==> src/rtl/ro_puf_pkg.sv <==
// Shared types and helpers for the
// ring-oscillator PUF window counter.
package ro_puf_pkg;

  typedef enum logic [1:0] {
    IDLE,
    RUN,
    HOLD
  } state_t;

  // Wide all-ones constant; each counter slices its own CNT_W-bit max.
  localparam int CNT_W_MAX = 32;
  localparam logic [CNT_W_MAX-1:0] CNT_MAX = '1;

  function automatic int cnt_lsb(
    input int ch,
    input int w
  );
    return ch * w;
  endfunction

endpackage

==> src/rtl/ro_sat_counter.sv <==
// Saturating per-channel event counter
// with a window-scoped sticky flag.
module ro_sat_counter
  import ro_puf_pkg::*;
#(
  parameter int CNT_W = 12
) (
  input  logic             clk,
  input  logic             reset,
  input  logic             clear,
  input  logic             inc,
  output logic [CNT_W-1:0] count,
  output logic             sat
);

  localparam logic [CNT_W-1:0] MAX =
    CNT_MAX[CNT_W-1:0];

  logic [CNT_W-1:0] cnt_q, cnt_d;
  logic             sat_q, sat_d;

  always_comb begin
    cnt_d = cnt_q;
    sat_d = sat_q;
    if (clear) begin
      cnt_d = '0;
      sat_d = 1'b0;
    end else if (inc) begin
      if (cnt_q != MAX) cnt_d = cnt_q + 1'b1;
      else              sat_d = 1'b1;
    end
  end

  always_ff @(posedge clk) begin
    if (reset) begin
      cnt_q <= '0;
      sat_q <= 1'b0;
    end else begin
      cnt_q <= cnt_d;
      sat_q <= sat_d;
    end
  end

  assign count = cnt_q;
  assign sat   = sat_q;

endmodule

==> src/rtl/ro_window_counter.sv <==
// Multi-channel RO window counter with
// pairwise PUF response and ack handshake.
module ro_window_counter
  import ro_puf_pkg::*;
#(
  parameter int NUM_CH    = 8,
  parameter int CNT_W     = 12,
  parameter int WIN_W     = 16,
  parameter int EDGE_MODE = 1
) (
  input  logic                    clk,
  input  logic                    reset,
  input  logic                    start,
  input  logic [WIN_W-1:0]        window_len,
  input  logic [NUM_CH-1:0]       ch_in,
  output logic                    busy,
  output logic                    result_valid,
  input  logic                    result_ack,
  output logic [NUM_CH*CNT_W-1:0] counts,
  output logic [NUM_CH-1:0]       sat_flags,
  output logic [NUM_CH/2-1:0]     resp_bits,
  output logic [NUM_CH/2-1:0]     tie_flags
);

  localparam int NP = NUM_CH / 2;
  localparam logic [CNT_W-1:0] MAX =
    CNT_MAX[CNT_W-1:0];

  state_t state_q, state_d;
  logic [WIN_W-1:0] timer_q, timer_d;
  logic [NUM_CH-1:0] prev_q;
  logic [NUM_CH-1:0] ev, inc;
  logic clr, latch, zero_win;

  logic [NUM_CH*CNT_W-1:0] fin_cnt;
  logic [NUM_CH-1:0]       fin_sat;
  logic [NP-1:0]           resp_d, tie_d;

  logic [NUM_CH*CNT_W-1:0] counts_q;
  logic [NUM_CH-1:0]       sat_q;
  logic [NP-1:0]           resp_q, tie_q;

  assign ev = (EDGE_MODE != 0)
            ? (ch_in & ~prev_q) : ch_in;
  assign inc = ev & {NUM_CH{state_q == RUN}};

  always_comb begin
    state_d  = state_q;
    timer_d  = timer_q;
    clr      = 1'b0;
    latch    = 1'b0;
    zero_win = 1'b0;
    unique case (state_q)
      IDLE: begin
        if (start) begin
          if (window_len != '0) begin
            clr     = 1'b1;
            timer_d = window_len;
            state_d = RUN;
          end else begin
            zero_win = 1'b1;
            state_d  = HOLD;
          end
        end
      end
      RUN: begin
        timer_d = timer_q - 1'b1;
        if (timer_q == WIN_W'(1)) begin
          latch   = 1'b1;
          state_d = HOLD;
        end
      end
      HOLD: begin
        if (result_ack) state_d = IDLE;
      end
      default: state_d = IDLE;
    endcase
  end

  // Latch uses next-state values so the last window cycle is included.
  for (genvar i = 0; i < NUM_CH; i++) begin : g_ch
    logic [CNT_W-1:0] c;
    logic             s;
    ro_sat_counter #(
      .CNT_W(CNT_W)
    ) u_cnt (
      .clk  (clk),
      .reset(reset),
      .clear(clr),
      .inc  (inc[i]),
      .count(c),
      .sat  (s)
    );
    assign fin_cnt[cnt_lsb(i, CNT_W) +: CNT_W] =
      (inc[i] && c != MAX) ? c + 1'b1 : c;
    assign fin_sat[i] = s | (inc[i] & (c == MAX));
  end

  for (genvar p = 0; p < NP; p++) begin : g_pair
    logic [CNT_W-1:0] a, b;
    assign a = fin_cnt[cnt_lsb(2*p, CNT_W) +: CNT_W];
    assign b = fin_cnt[cnt_lsb(2*p+1, CNT_W) +: CNT_W];
    assign resp_d[p] = a > b;
    assign tie_d[p]  = a == b;
  end

  always_ff @(posedge clk) begin
    if (reset) begin
      state_q  <= IDLE;
      timer_q  <= '0;
      prev_q   <= '0;
      counts_q <= '0;
      sat_q    <= '0;
      resp_q   <= '0;
      tie_q    <= '0;
    end else begin
      state_q <= state_d;
      timer_q <= timer_d;
      prev_q  <= ch_in;
      if (latch) begin
        counts_q <= fin_cnt;
        sat_q    <= fin_sat;
        resp_q   <= resp_d;
        tie_q    <= tie_d;
      end else if (zero_win) begin
        counts_q <= '0;
        sat_q    <= '0;
        resp_q   <= '0;
        tie_q    <= '1;
      end
    end
  end

  assign busy         = state_q != IDLE;
  assign result_valid = state_q == HOLD;
  assign counts       = counts_q;
  assign sat_flags    = sat_q;
  assign resp_bits    = resp_q;
  assign tie_flags    = tie_q;

endmodule

==> config.mk <==
export PLATFORM = ihp-sg13g2
export DESIGN_NAME = ro_window_counter
export DESIGN_NICKNAME = d
export VERILOG_FILES = /design/src/rtl/ro_puf_pkg.sv /design/src/rtl/ro_sat_counter.sv /design/src/rtl/ro_window_counter.sv
export SDC_FILE = /design/constraint.sdc
export NUM_CORES = 1
export LEC_CHECK = 0
export BUFFER_PORTS_ARGS = -buffer_cell sg13g2_buf_2
export CORE_AREA = 17 17 305 308
export DETAILED_ROUTE_END_ITERATION = 10
export DIE_AREA = 0 0 322 325
export PLACE_DENSITY = 0.44
export SETUP_SLACK_MARGIN = 0.3
export SYNTH_ARGS = -nofsm -noshare
export SYNTH_HDL_FRONTEND = slang
export SYNTH_SLANG_ARGS = --single-unit
export TNS_END_PERCENT = 100
==> constraint.sdc <==
create_clock -name clk -period 2.5 [get_ports clk]
set_clock_uncertainty 0.1 [all_clocks]
set_input_delay 0.25 -clock clk [delete_from_list [all_inputs] [get_ports clk]]
set_output_delay 0.25 -clock clk [all_outputs]
set_load 0.05 [all_outputs]
After elaboration in Yosys (flattened, before gate mapping)
Index checks and enable logic that the tools add are counted.
{ "word_totals": {"ff_bits": 242, "in_bits": 28, "output_inout_bits": 114} }
{ "op_classes": {"n_addsub": 9, "magnitude_cmp": 4, "n_eq_ne": 27, "mux": 32, "n_bitwise": 27, "reduce_logical": 32} }
{ "ops": {"columns": ["op", "n"], "rows": [
  ["2-to-1 mux 96 bit", 2],
  ["adder 12 x 1 -> 12 bit, second input constant", 8],
  ["== test 12 bit, second input constant", 8],
  ["2-to-1 mux 12 bit", 8],
  ["inequality test 12 bit, second input constant", 8],
  ["== test 12 bit", 4],
  ["greater-than comparator 12 bit", 4],
  ["2-to-1 mux 16 bit", 2],
  ["one-hot mux 16 bit (2 select lines)", 1],
  ["AND reduction 2 bit", 16],
  ["bitwise AND 8 bit", 2],
  ["== test 16 x 1 -> 1 bit, second input constant", 1],
  ["2-to-1 mux 4 bit", 4],
  ["2-to-1 mux 8 bit", 2],
  ["nonzero test 16 bit", 1],
  ["subtractor 16 x 1 -> 16 bit, second input constant", 1],
  ["bitwise AND 1 bit", 8],
  ["logical AND 1 bit", 8],
  ["2-to-1 mux 1 bit", 8],
  ["2-to-1 mux 2 bit", 4],
  ["NOT 1 bit", 8],
  ["NOT 8 bit", 1],
  ["bitwise OR 1 bit", 8],
  ["one-hot mux 2 bit (3 select lines)", 1],
  ["8 further kinds", 13]
]} }

Longest topological paths before layout
Gate-level depths: netlist of the first run.
{ "depth": {"word_depth": 7, "depth_mapped": 14, "mapped_depth_nobuf": 10} }

Modules after synthesis
A second synthesis of the first run with hierarchy kept.
{ "hier_totals": {"cells_unflattened": 1934, "area_unflattened_um2": 28735.4} }
{ "by_module_without_submodules": {"columns": ["module", "instances", "cells_per_inst", "area_per_inst_um2", "seq_area_each_um2"], "rows": [
  ["ro_window_counter", 1, 1310, 18255.4, 6760.5],
  ["ro_sat_counter", 8, 78, 1310.0, 636.9]
]} }

Least setup slack after synthesis of the first run
No wires, ideal clock.
{ "synth_timing": {"path_kind": "register -> register", "start": "reg state_q[1]", "end": "reg tie_q[0] (netlist: tie_flags[0])", "arrival_ns": 1.847, "slack_ns": 0.414, "stages_incl_launch_ff": 12, "n_path_buf": 2, "path_cell_list": "dfrbpq_1 buf_8 nand2b_2 buf_8 nor4_2 nand4_1 xor2_1 xnor2_1 nand4_1 or4_1 or4_1 a221oi_1"} }
{ "synth_via": {"elab_chain_len": 6} }
{ "synth_lines": {"columns": ["item", "line", "text"], "rows": [
  ["start, declared", "ro_window_counter.sv:29", "state_t state_q, state_d;"],
  ["start signal, assigned", "ro_window_counter.sv:117", "state_q <= state_d;"],
  ["== test 2 x 1 -> 1 bit", "ro_window_counter.sv:45, ro_window_counter.sv:53", null],
  ["bitwise AND 8 bit", "ro_window_counter.sv:45", "assign inc = ev & {NUM_CH{state_q == RUN}};"],
  ["logical AND 1 bit", "ro_window_counter.sv:95", "(inc[i] && c != MAX) ? c + 1'b1 : c;"],
  ["2-to-1 mux 12 bit", "ro_window_counter.sv:95", null],
  ["== test 12 bit", "ro_window_counter.sv:104", "assign tie_d[p] = a == b;"],
  ["2-to-1 mux 4 bit", "ro_window_counter.sv:120", "if (latch) begin"],
  ["end signal, assigned", "ro_window_counter.sv:124", "tie_q <= tie_d;"],
  ["end, declared", "ro_window_counter.sv:41", "logic [NP-1:0] resp_q, tie_q;"]
]} }
Parallel ways exist; a longest one is shown, timed or not.
A chain may end at the register's enable or synchronous reset.

Worst setup path after layout of the first run
{ "layout_timing": {"start": "reg g_ch[0].u_cnt.cnt_q[0]", "end": "reg resp_q[0] (netlist: resp_bits[0])"} }
{ "layout_via": {"elab_chain_len": 5} }
{ "layout_lines": {"columns": ["item", "line", "text"], "rows": [
  ["start, declared", "ro_sat_counter.sv:19", "logic [CNT_W-1:0] cnt_q, cnt_d;"],
  ["start signal, assigned", "ro_sat_counter.sv:39", "cnt_q <= cnt_d;"],
  ["parallel branches: the longest is 2 deep, another holds adder 12 x 1 -> 12 bit", null, null],
  ["2-to-1 mux 12 bit (*)", "ro_window_counter.sv:95", null],
  ["greater-than comparator 12 bit (*)", "ro_window_counter.sv:103", "assign resp_d[p] = a > b;"],
  ["2-to-1 mux 4 bit (*)", "ro_window_counter.sv:120", null],
  ["end signal, assigned", "ro_window_counter.sv:123", "resp_q <= resp_d;"],
  ["end, declared", "ro_window_counter.sv:41", null]
]} }
Every way passes the cells marked *.

==> results of run 1 <==
[sequential cells by signal, indices dropped and copies added, names as in the netlist, 4 cells and up]
| register | cells |
|---|---|
| sat_flags | 8 |
| counts | 96 |
| resp_bits | 4 |
| tie_flags | 4 |
| prev_q | 8 |
| g_ch.u_cnt.sat | 8 |
| g_ch.u_cnt.count | 96 |
| timer_q | 16 |
[placed cells by master (no fill, tap or decap), types with 18 or more instances in the layout]
| master | instances |
|---|---|
| and2_1 | 26 |
| inv_1 | 79 |
| a221oi_1 | 23 |
| nand2_1 | 82 |
| nor2_1 | 218 |
| xor2_1 | 21 |
| nand3_1 | 54 |
| and4_1 | 25 |
| nand2b_1 | 26 |
| dfrbpq_1 | 231 |
| nor2b_1 | 88 |
| o21ai_1 | 88 |
| buf_16 | 42 |
| xnor2_1 | 50 |
| a22oi_1 | 122 |
| a21o_1 | 31 |
| nand4_1 | 28 |
| and3_1 | 24 |
| mux2_1 | 18 |
| nor3_1 | 22 |
| a21oi_1 | 66 |
| buf_2 | 166 |
| tiehi | 242 |
| buf_1 | 168 |
[synthesized netlist by cell type, drive strengths merged]
| master | instances |
|---|---|
| and4 | 26 |
| or4 | 8 |
| xor2 | 21 |
| inv | 79 |
| nand4 | 28 |
| nor2b | 90 |
| nand3 | 54 |
| nand2b | 28 |
| dfrbpq | 242 |
| or2 | 12 |
| or3 | 2 |
| xnor2 | 50 |
| buf | 125 |
| nand2 | 90 |
| o21ai | 88 |
| a221oi | 23 |
| nor2 | 224 |
| a22oi | 122 |
| nor4 | 33 |
| and3 | 25 |
| nor3 | 32 |
| tiehi | 1 |
| a21oi | 71 |
| and2 | 29 |
| nand3b | 7 |
| mux2 | 24 |
| a21o | 33 |
[routing by layer]
metal   global-route usage [%]  wire (um)  vias up
Metal4                  0.0360       1090        3
Metal3                    11.1      24300      155
Metal1                       -          -     6428
Metal2                    17.5      31500     5496
Metal5                       0         48        -
[how the worst max path moves through the flow]
stage                                            to  slack [ps]
final                     resp_bits[0]$_SDFFE_PP0P_         380
after global routing      resp_bits[0]$_SDFFE_PP0P_         270
after detailed placement  tie_flags[2]$_SDFFE_PP0P_         130
after CTS                 tie_flags[2]$_SDFFE_PP0P_         270
after global placement    tie_flags[2]$_SDFFE_PP0P_         200
after floorplan           tie_flags[0]$_SDFFE_PP0P_         410
[metrics by stage]
step	cell area [sq um]	util, %	power, mW
floorplan	26400	-	5.61
global placement	27600	33.4	5.73
detailed placement	27600	33.4	5.73
CTS	29700	36.0	9.47
global route	30500	36.9	9.69
finish	30500	36.9	9.40
[logic make-up (layout without fill, tap and decap cells)]
| group | Yosys count | after routing | synth area share [%] |
|---|---|---|---|
| flip-flops | 242 | 242 | 48.2 |
| AO/OA/AOI/OAI | 337 | 337 | 14.3 |
| multiplexers | 24 | 24 | 1.78 |
| other | 1 | 242 | 0.0295 |
| buffers and inverters | 204 | 476 | 6.23 |
| AND/OR/NAND/NOR | 688 | 688 | 25.3 |
| XOR/XNOR | 71 | 71 | 4.19 |
[layout make-up]
cell class | count | share of cell area, %
tie | 242 | 5.76
multi-input combinational | 1120 | 37.5
timing repair buffer | 355 | 10.1
inverter | 79 | 1.41
sequential | 242 | 38.9
clock buffer | 42 | 6.25
[what timing repair did]
item / in CTS / in global routing
pin swaps: 10 / 56
gates resized for setup: 14 / 54
endpoints found under the hold margin: 3 / 0
setup buffers: 15 / 65
endpoints found under the setup margin: 8 / 18
hold buffers: 3 / 0
[where the power goes]
part / total [mW] / internal (mW) / switching, mW
clock: 3.69 / 2.44 / 1.25
sequential: 5.32 / 5.30 / 0.0205
combinational: 0.386 / 0.137 / 0.249
total: 9.40 / 7.88 / 1.52
==> impl_results.md, run 1 <==
- Outcome: finished, final reports clean
- Peak VDD IR: around 4.6 mV
- CP Class: reg2reg
- Ant. Diodes: 0
- CP max FO: 5
- Cell family with most CP delay: simple AND/OR/NAND/NOR gates
- P&R area growth vs syn: 23.9%
- Routed vias: about 12,000
- Hold-critical path depth: 2
- CTS max path bufs: 3
- Post-synthesis register bit count: approximately 240
- Share of the synthesized area in the top cell type: roughly 48%
- Slew Viols, Final: 0
- Crit start category: flop
- CP arrival: ~2100 ps
- First-pass GRT wire length: 86.4 mm
- CTS Buf Count: 40
- Post-route antenna net violation count: 0
- Endpoints failing setup: 0
- FF-to-FF setup slack: 380 ps
- Setup Slack @ Placement: approximately 130 ps
- Register area: between 10,000 and 15,000 sq um
- Critical R2R Capture: resp_bits[0]$_SDFFE_PP0P_
- Multi-input logic area: between 10,000 and 15,000 sq um
- Die width: approximately 320 um
- FF-to-FF path depth: 11
- Crit path cell chain: nand3_1 > buf_4 > nor4_2 > nand4_1 > o21ai_1 > xnor2_1 > nand4_1 > or4_1 > or4_1 > nand2_1 > a221oi_1
- Minimum clock period: approximately 2100 ps
- Fmax: between 400 and 500 MHz
- Skew-Pair Late Insertion Delay: 270 ps
- Initial antenna violation count: 0
- N_taps: 0
- Hold endpoint: prev_q[1]$_SDFF_PP0_
- DRC viols: 0
- Total congestion overflow: 0
- Final Hold Fails: 0
- Starting Density: between 20% and 30%
- Layout cell share with drive strength beyond 1: between 10% and 20%
- Warnings, synthesis: 1
- RSZ-0062 raised after global routing: yes
- CP max stage cell: or4_1
- Vias in the first global route: 12,143
- Worst path max stage delay: about 260 ps
- Final HPWL DP: ~45 mm
- Buf+Inv Stages, Crit Path: 1
- Final worst slack: 384 ps
- Cells after DPL: approximately 2,000
- Power per cell area: 308 nW/um^2
- Yosys top cell by area: dfrbpq_1
- First-pass iteration count of the detailed router: 5
- CTS sink count: around 240
- Maxcap violations: 0
- Setup TNS: 0 ps
- Final period utilization: about 85%
- HP Class: in2reg
- Drt total wl: 56.9 mm
- # nets final: roughly 2,100
- Largest net degree at the start of global routing: 9
- Die height: around 330 um
- Static Leak: between 3000 and 4000 nW
- IO Count: between 100 and 150
- Drt wl/cell: ~27 um
- Synth unique cells: between 40 and 50
- Post-synthesis sequential area ratio: 48.2%
- Crit. End Element: flop
- Syn Inst Count: 1,567
- CP required: about 2500 ps
- Crit. path cell count: 11
- RePlAce Congestion: 0.479
- Post-Syn Area: about 25,000 sq um
- Core footprint: 82,600 sq um
- Slew at the pin with the worst max-slew slack: ~540 ps
- Filler Cell Count: 5,385
- Worst reg2reg path startpoint: g_ch[0].u_cnt.count[0]$_SDFFE_PP0P_
- Avg Inst Size Synth: 15.7 sq um
- Final hold slack: between 50 and 60 ps
- Top post-synthesis cells by area: dfrbpq_1 (48%), nor2_1 (6.6%), a22oi_1 (5.4%)
- Root buffer cell: buf_16
- DR vias/cell: between 5 and 6
- Starting DRT DRC Count: slightly below 500
- Crit. Startpoint: g_ch[0].u_cnt.count[0]$_SDFFE_PP0P_
- Non-Filler Instances: approximately 2,100
- IO buf count: between 100 and 150
- CTS tree: built
- Hold path start: ch_in[1]
- Slew HR: 78.4%
- Clk pin slew, worst setup/hold paths: 30 ps
- GRT Util Overall: around 7.0%
- H-tree depth: 3
- Die footprint: about 100,000 sq um
- Pins over their fanout limit: 0
- Std cell rows: 76
No activity file was read; power rests on OpenSTA's default activity.
==> run 2, diff against run 1 <==
- ABC_AREA: unset -> 1
- CORE_AREA: 17 17 305 308 -> 17 17 303 306
- DIE_AREA: 0 0 322 325 -> 0 0 320 323
- PLACE_DENSITY: 0.44 -> 0.46
- clock period: 2.5 -> 1.8 ns (I/O delays scaled with it)
==> run 2 against run 1 <==
  * The flow now finishes with violations (setup timing)
  * Wire length increased by 11%
  * Register-to-register slack got worse by 710 ps
  * Non-clock buffer count increased by 681
  * Design area increased by 28%
  * Sequential share of layout area decreased by 8.4 points
  * Setup slack got worse by 710 ps
  * Sequential power increased by 40%
  * Via count increased by 18%
  * Die area decreased by 1.2%
  * Total power increased by 45%
  * Largest power group unchanged
  * Critical endpoint unchanged
  * Combinational power increased to 2.8 times the previous value
  * Flip-flop and latch count unchanged
==> impl_results.md, run 2 <==
- RSZ-0062 raised after global routing: yes (unchanged)
- Vias in the first global route: 14,523 (was 12,143)
- Post-synthesis sequential area ratio: 48.8% (was 48.2%)
- Clock group share of total power: 37.6% (was 39.3%)
- Power share of the combinational group: 7.9% (was 4.1%)
- Failing checks: setup timing
- CP max FO: 3 (was 5)
- Minimum clock period: 2130 ps (was 2120 ps)
- Die height: 323 um (was 325 um)
- Warnings, synthesis: 1 (unchanged)
- Starting Density: 30.0% (was 29.8%)
- Filler Cell Count: 4,964 (was 5,385)
- N_taps: 0 (unchanged)
- Post-route antenna net violation count: 0 (unchanged)
- Power per cell area: 350 nW/um^2 (was 308 nW/um^2)
- Final HPWL DP: 46.3 mm (was 44.5 mm)
- Hold-critical path depth: 3 (was 2)
- Slew Viols, Final: 0 (unchanged)
- Crit. End Element: flop (unchanged)
- CTS sink count: 242 (unchanged)
- Most common cell in the synthesized netlist: nand2_1 (was dfrbpq_1)
- Share of the synthesized area in the top cell type: 48.8% (was 48.2%)
- Final worst slack: -330 ps (was 384 ps)
- Final period utilization: 118% (was 84.7%)
- RePlAce Congestion: 0.486 (was 0.479)
- CTS max path bufs: 3 (unchanged)
- FF-to-FF path depth: 25 (was 11)
- Reg power frac: 54.5% (was 56.6%)
- Largest net degree at the start of global routing: 9 (unchanged)
- Avg Inst Size Synth: 14.2 sq um (was 15.7 sq um)
- # nets final: 2,980 (was 2,108)
- Slew HR: 88.7% (was 78.4%)
- Register area: 11,900 sq um (about the same)
- Outcome: finished with violations (was finished, final reports clean)
- Final Hold Fails: 0 (unchanged)
- Setup TNS: -3690 ps (was 0 ps)
- Commonest non-fill, non-tap cell in the layout: buf_1 (was tiehi)
- Commonest non-fill, non-tap cells in the layout: buf_1 (628), buf_2 (307), nand2_1 (281) (was tiehi (242), dfrbpq_1 (231), nor2_1 (218))
- Endpoints failing setup: 23 (was 0)
- Sw Share: 17.3% (was 16.1%)
- Pins over their fanout limit: 0 (unchanged)
- Ant. Diodes: 0 (unchanged)
- Internal: 11.3 mW (was 7.88 mW)
- Starting DRT DRC Count: 499 (was 484)
- Post-synthesis register bit count: 242 (unchanged)
- First-pass GRT wire length: 94.4 mm (was 86.4 mm)
- CP arrival: 2180 ps (was 2140 ps)
- Static Leak: 2850 nW (was 3370 nW)
- CP required: 1850 ps (was 2530 ps)
- HP Class: in2reg (unchanged)
- Setup Slack @ Placement: -395 ps (was 128 ps)
- GRT Util Overall: 7.70% (was 7.02%)
- Std cell rows: 75 (was 76)
- Final hold slack: 59.1 ps (was 52.3 ps)
- P&R area growth vs syn: 60.2% (was 23.9%)
- Peak VDD IR: 17.6 mV (was 4.60 mV)
- Routed vias: 14,299 (was 12,082)
- Fmax: 470 MHz (was 473 MHz)
- Die footprint: 103,000 sq um (was 105,000 sq um)
- Layout cell share with drive strength beyond 1: 32.5% (was 14.4%)
- CTS Buf Count: 40 (unchanged)
- Maxcap violations: 0 (unchanged)
- Initial antenna violation count: 0 (unchanged)
- Yosys top cell by area: dfrbpq_1 (unchanged)
- Commonest cells in the netlist: nand2_1 (490), dfrbpq_1 (242), nor2_1 (179) (was dfrbpq_1 (242), nor2_1 (223), a22oi_1 (122))
- Core footprint: 81,000 sq um (was 82,600 sq um)
- CTS tree: built (unchanged)
- Skew-Pair Late Insertion Delay: 270 ps (about the same)
- Cells after DPL: 2,566 (was 1,955)
- Switching power: 2.36 mW (was 1.52 mW)
- Leading register cell type out of synthesis: dfrbpq_1 (unchanged)
- Slew at the pin with the worst max-slew slack: 284 ps (was 542 ps)
- IO Count: 142 (unchanged)
- DRC viols: 0 (unchanged)
- Synth unique cells: 34 (was 41)
- Syn Inst Count: 1,709 (was 1,567)
- Non-Filler Instances: 2,952 (was 2,080)
- First-pass iteration count of the detailed router: 5 (unchanged)
- DR vias/cell: 4.84 (was 5.81)
- IO buf count: 141 (unchanged)
- Multi-input logic area: 12,400 sq um (was 11,400 sq um)
- Drt wl/cell: 21.4 um (was 27.4 um)
- Clk pin slew, worst setup/hold paths: 20 ps (was 30 ps)
- Post-Syn Area: 24,300 sq um (was 24,600 sq um)
- Top post-synthesis cells by area: dfrbpq_1 (49%), nand2_1 (15%), a21oi_1 (6.1%) (was dfrbpq_1 (48%), nor2_1 (6.6%), a22oi_1 (5.4%))
- Total congestion overflow: 0 (unchanged)
- Root buffer cell: buf_16 (unchanged)
- Die width: 320 um (was 322 um)
- Drt total wl: 63.1 mm (was 56.9 mm)
- Crit start category: flop (unchanged)
- H-tree depth: 3 (unchanged)
- CP Class: reg2reg (unchanged)
==> run 2: cell types whose count changed in the layout (fill, tap and decap cells not counted), sizes merged, moves of 26 or more <==
| cell | change |
|---|---|
| a21oi | +95 |
| nor2 | -31 |
| inv | +68 |
| and4 | -26 |
| nand3 | +27 |
| o21ai | -34 |
| nand2 | +434 |
| nor2b | -61 |
| a21o | -26 |
| a22oi | -120 |
| buf | +678 |
==> run 2: timing repair <==
item	4_1_cts	5_1_grt
gates resized for setup	290	344
pin swaps	144	132
setup buffers	238	100
setup endpoints to repair	180	222
endpoints found under the hold margin	6	0
hold buffers	6	0
==> run 2: metrics by stage <==
| stage | util, % | instance area [sq um] | total power [mW] |
|---|---|---|---|
| 6_report | 48.0 | 38900 | 13.6 |
| 2_1_floorplan | - | 26300 | 7.95 |
| 5_1_grt | 48.0 | 38900 | 14.1 |
| 3_5_place_dp | 38.7 | 31300 | 8.22 |
| 3_3_place_gp | 38.7 | 31300 | 8.22 |
| 4_1_cts | 45.1 | 36600 | 13.6 |
==> run 2: path summary, 6_finish.rpt <==
kind / from / end / slack (ps)
setup reg to reg: g_ch[0].u_cnt.count[1]$_SDFFE_PP0P_ / resp_bits[0]$_SDFFE_PP0P_ / -330
hold / removal: ch_in[0] / prev_q[0]$_SDFF_PP0_ / 60
setup / recovery: g_ch[0].u_cnt.count[1]$_SDFFE_PP0P_ / resp_bits[0]$_SDFFE_PP0P_ / -330
hold reg to reg: g_ch[4].u_cnt.sat$_SDFFE_PP0P_ / g_ch[4].u_cnt.sat$_SDFFE_PP0P_ / 180
==> run 2: worst max-delay path: stages (launching register included) <==
cell and delay, ps:
dfrbpq_2 180, nand2_2 70, nor3_2 130, buf_1 100, buf_1 70, buf_2 80, buf_2 70, buf_2 70
buf_2 70, buf_2 70, buf_2 60, buf_1 60, buf_1 70, xor2_1 100, nand2_1 80, nand2_2 80
inv_2 40, a21oi_2 90, nand2_2 60, nor2b_2 60, nand2_2 60, nor2b_1 70, nor2b_1 50, nand2_2 40
nand2_2 40, a21oi_2 50
==> run 2: power by group through the flow <==
stage               Clock [mW]  Combinational, mW  Sequential (mW)
finish                    5.12               1.08             7.43
CTS                       5.23              0.920             7.42
global placement             0              0.737             7.48
floorplan                    0              0.476             7.48
detailed placement           0              0.737             7.48
global route              5.45               1.18             7.43
==> run 2: metal layers <==
metal | track usage (%) | vias up | routed length, um
Metal1 | - | 7915 | -
Metal2 | 19.0 | 6130 | 34600
Metal3 | 12.3 | 254 | 26900
Metal4 | 0.162 | 0 | 1610
Metal5 | 0 | - | 0
==> run 2: layout make-up <==
cell class / count / area share, %
multi-input cells: 1243 / 31.9
flip-flops and latches: 242 / 30.6
repair buffers: 1036 / 25.7
clock buffers: 42 / 4.90
tie cells: 242 / 4.52
inverters: 147 / 2.44
==> run 2: logic make-up (layout without fill, tap and decap cells) <==
family                 after synthesis  in the layout  synth area share, %
AO/OA/AOI/OAI                      233            233                 8.96
XOR/XNOR                            81             81                 4.84
buffers and inverters              223           1225                 6.46
flip-flops                         242            242                 48.8
other                                1            242               0.0299
AND/OR/NAND/NOR                    929            929                 30.9
==> run 3, diff against run 2 <==
- CORE_AREA: 17 17 303 306 -> 17 17 231 234
- DIE_AREA: 0 0 320 323 -> 0 0 248 251
- PLACE_DENSITY: 0.46 -> 0.76
==> run 3 against run 2 <==
  * The flow still finishes with violations (setup timing)
  * Critical path type unchanged
  * Final cell count down 2.9%
  * Register-to-register slack worse by 210 ps
  * Largest power group unchanged
  * Flip-flop and latch count unchanged
  * Fmax down 8.9%
  * Critical endpoint is now tie_flags[1]$_SDFFE_PP0P_
==> impl_results.md, run 3 (synthesis results as in run 2) <==
- Root buffer cell: buf_8 (was buf_16)
- Vias in the first global route: 14,288 (was 14,523)
- Ant. Diodes: 0 (unchanged)
- HP Class: in2reg (unchanged)
- Slew Viols, Final: 0 (unchanged)
- CTS tree: built (unchanged)
- CP required: 1870 ps (was 1850 ps)
- Crit. End Element: flop (unchanged)
- Starting Density: 53.7% (was 30.0%)
- Die height: 251 um (was 323 um)
- # nets final: 2,893 (was 2,980)
- Core footprint: 45,200 sq um (was 81,000 sq um)
- DR vias/cell: 5.81 (was 4.84)
- First-pass GRT wire length: 93.5 mm (was 94.4 mm)
- Total congestion overflow: 0 (unchanged)
- Slew at the pin with the worst max-slew slack: 288 ps (was 284 ps)
- CP max FO: 7 (was 3)
- Metal4 Usage GRT: 0.911% (was 0.162%)
- CP Class: reg2reg (unchanged)
- Clk pin slew, worst setup/hold paths: 30 ps (was 20 ps)
- IO buf count: 141 (unchanged)
- Critical R2R Capture: tie_flags[1]$_SDFFE_PP0P_ (was resp_bits[0]$_SDFFE_PP0P_)
- CP arrival: 2410 ps (was 2180 ps)
- Die width: 248 um (was 320 um)
- Skew-Pair Late Insertion Delay: 300 ps (was 270 ps)
- H-tree depth: 3 (unchanged)
- Endpoints failing setup: 53 (was 23)
- Maxcap violations: 0 (unchanged)
- Metal2 Resource Use GR: 34.3% (was 19.0%)
- Layout cell share with drive strength beyond 1: 32.4% (was 32.5%)
- Drt wl/cell: 25.9 um (was 21.4 um)
- Fmax: 428 MHz (was 470 MHz)
- Hold path start: ch_in[1] (was ch_in[0])
- CTS max path bufs: 3 (unchanged)
- Largest net degree at the start of global routing: 9 (unchanged)
- Peak VDD IR: 11.9 mV (was 17.6 mV)
- N_taps: 0 (unchanged)
- Pins over their fanout limit: 0 (unchanged)
- Std cell rows: 56 (was 75)
- Filler Cell Count: 1,488 (was 4,964)
- P&R area growth vs syn: 56.5% (was 60.2%)
- Minimum clock period: 2340 ps (was 2130 ps)
- Failing checks: setup timing (unchanged)
- Register area: 11,900 sq um (unchanged)
- Slew HR: 88.5% (was 88.7%)
- Commonest non-fill, non-tap cell in the layout: buf_1 (unchanged)
- CTS Buf Count: 40 (unchanged)
- Worst reg2reg path startpoint: g_ch[3].u_cnt.count[1]$_SDFFE_PP0P_ (was g_ch[0].u_cnt.count[1]$_SDFFE_PP0P_)
- IO Count: 142 (unchanged)
- Setup TNS: -9690 ps (was -3690 ps)
- GRT Util Overall: 12.5% (was 7.70%)
- FF-to-FF path depth: 20 (was 25)
- Initial antenna violation count: 0 (unchanged)
- Multi-input logic area: 12,500 sq um (was 12,400 sq um)
- Die footprint: 62,200 sq um (was 103,000 sq um)
- RePlAce Congestion: 0.481 (was 0.486)
- Commonest non-fill, non-tap cells in the layout: buf_1 (581), buf_2 (282), nand2_1 (273) (was buf_1 (628), buf_2 (307), nand2_1 (281))
- CTS sink count: 242 (unchanged)
- Final HPWL DP: 41.8 mm (was 46.3 mm)
- Static Leak: 807 nW (was 2850 nW)
- DRC viols: 0 (unchanged)
- Routed vias: 16,632 (was 14,299)
- Global routing's busiest layer: Metal2 (unchanged)
- Hold endpoint: prev_q[1]$_SDFF_PP0_ (was prev_q[0]$_SDFF_PP0_)
- Drt total wl: 74.2 mm (was 63.1 mm)
- Final worst slack: -537 ps (was -330 ps)
- Crit start category: flop (unchanged)
- Power per cell area: 350 nW/um^2 (about the same)
- Grt Metal3 use: 16.8% (was 12.3%)
- Starting DRT DRC Count: 1,376 (was 499)
- RSZ-0062 raised after global routing: yes (unchanged)
- Finished Core Util: 84.0% (was 48.0%)
- Final period utilization: 130% (was 118%)
- Final Hold Fails: 0 (unchanged)
- Hold-critical path depth: 4 (was 3)
- FF-to-FF setup slack: -540 ps (was -330 ps)
- First-pass iteration count of the detailed router: 5 (unchanged)
- Outcome: finished with violations (unchanged)
- Post-route antenna net violation count: 0 (unchanged)
==> run 3: cell types whose count changed in the layout (fill, tap and decap cells not counted), sizes merged <==
cell and delta:
buf -88, dlygate4sd3 +1
==> run 3: stage by stage <==
stage | hold slack (ps) | setup slack, ps | power [mW] | std cells | instance area (sq um)
2_1_floorplan | 166 | -152 | 7.95 | 1950 | 26300
3_3_place_gp | 179 | -268 | 8.14 | 2533 | 30900
3_5_place_dp | 181 | -342 | 8.17 | 2533 | 30900
4_1_cts | 4.13 | -260 | 12.9 | 2769 | 35300
5_1_grt | 21.4 | -635 | 13.6 | 2865 | 38000
6_report | 53.1 | -537 | 13.3 | 2865 | 38000
==> run 3: power by group <==
part | internal [mW] | switching (mW)
Clock | 3.03 | 1.68
Combinational | 0.459 | 0.681
Sequential | 7.38 | 0.0516
==> run 3: per-layer routing <==
| layer | up-vias | routed length, um |
|---|---|---|
| Metal3 | 1300 | 25900 |
| Metal1 | 7725 | - |
| Metal2 | 7581 | 37900 |
| Metal4 | 26 | 10100 |
| Metal5 | - | 236 |
==> run 3: what timing repair did <==
item,4_1_cts,5_1_grt
endpoints found under the hold margin,7,0
pin swaps,113,139
setup endpoints to repair,173,220
hold buffers,7,0
setup buffers,187,96
resized for setup,255,384
==> run 3: how the worst max path moves through the flow <==
| stage | from | endpoint | slack, ps | cells after the start |
|---|---|---|---|---|
| after floorplan | g_ch[5].u_cnt.count[0]$_SDFFE_PP0P_ | resp_bits[2]$_SDFFE_PP0P_ | -150 | 19 |
| after global placement | g_ch[6].u_cnt.count[1]$_SDFFE_PP0P_ | resp_bits[3]$_SDFFE_PP0P_ | -270 | 16 |
| after detailed placement | g_ch[3].u_cnt.count[2]$_SDFFE_PP0P_ | resp_bits[1]$_SDFFE_PP0P_ | -340 | 20 |
| after CTS | g_ch[0].u_cnt.count[0]$_SDFFE_PP0P_ | resp_bits[0]$_SDFFE_PP0P_ | -260 | 20 |
| after global routing | g_ch[3].u_cnt.count[1]$_SDFFE_PP0P_ | tie_flags[1]$_SDFFE_PP0P_ | -630 | 20 |
| final | g_ch[3].u_cnt.count[1]$_SDFFE_PP0P_ | tie_flags[1]$_SDFFE_PP0P_ | -540 | 20 |
==> run 3: final cells by class <==
| cell class | count | share of cell area, % |
|---|---|---|
| Clock buffer | 42 | 4.50 |
| Tie cell | 242 | 4.62 |
| Sequential cell | 242 | 31.3 |
| Multi-Input combinational cell | 1243 | 33.0 |
| Timing Repair Buffer | 949 | 24.2 |
| Inverter | 147 | 2.38 |
==> run 3: worst max-delay path: stages, from the launching register on <==
cell and delay [ps]:
dfrbpq_2 190, nand3_1 130, nor2b_2 90, nand2_2 60
nor2b_2 90, nand2_2 90, nor3_2 150, nand3_1 170
nand2_2 100, buf_8 120, buf_1 90, nand2_2 60
nand2_2 70, inv_2 40, nand2_1 70, nand2_1 90
nor2_1 110, and2_2 150, a21oi_2 80, buf_1 90
nor2_2 60
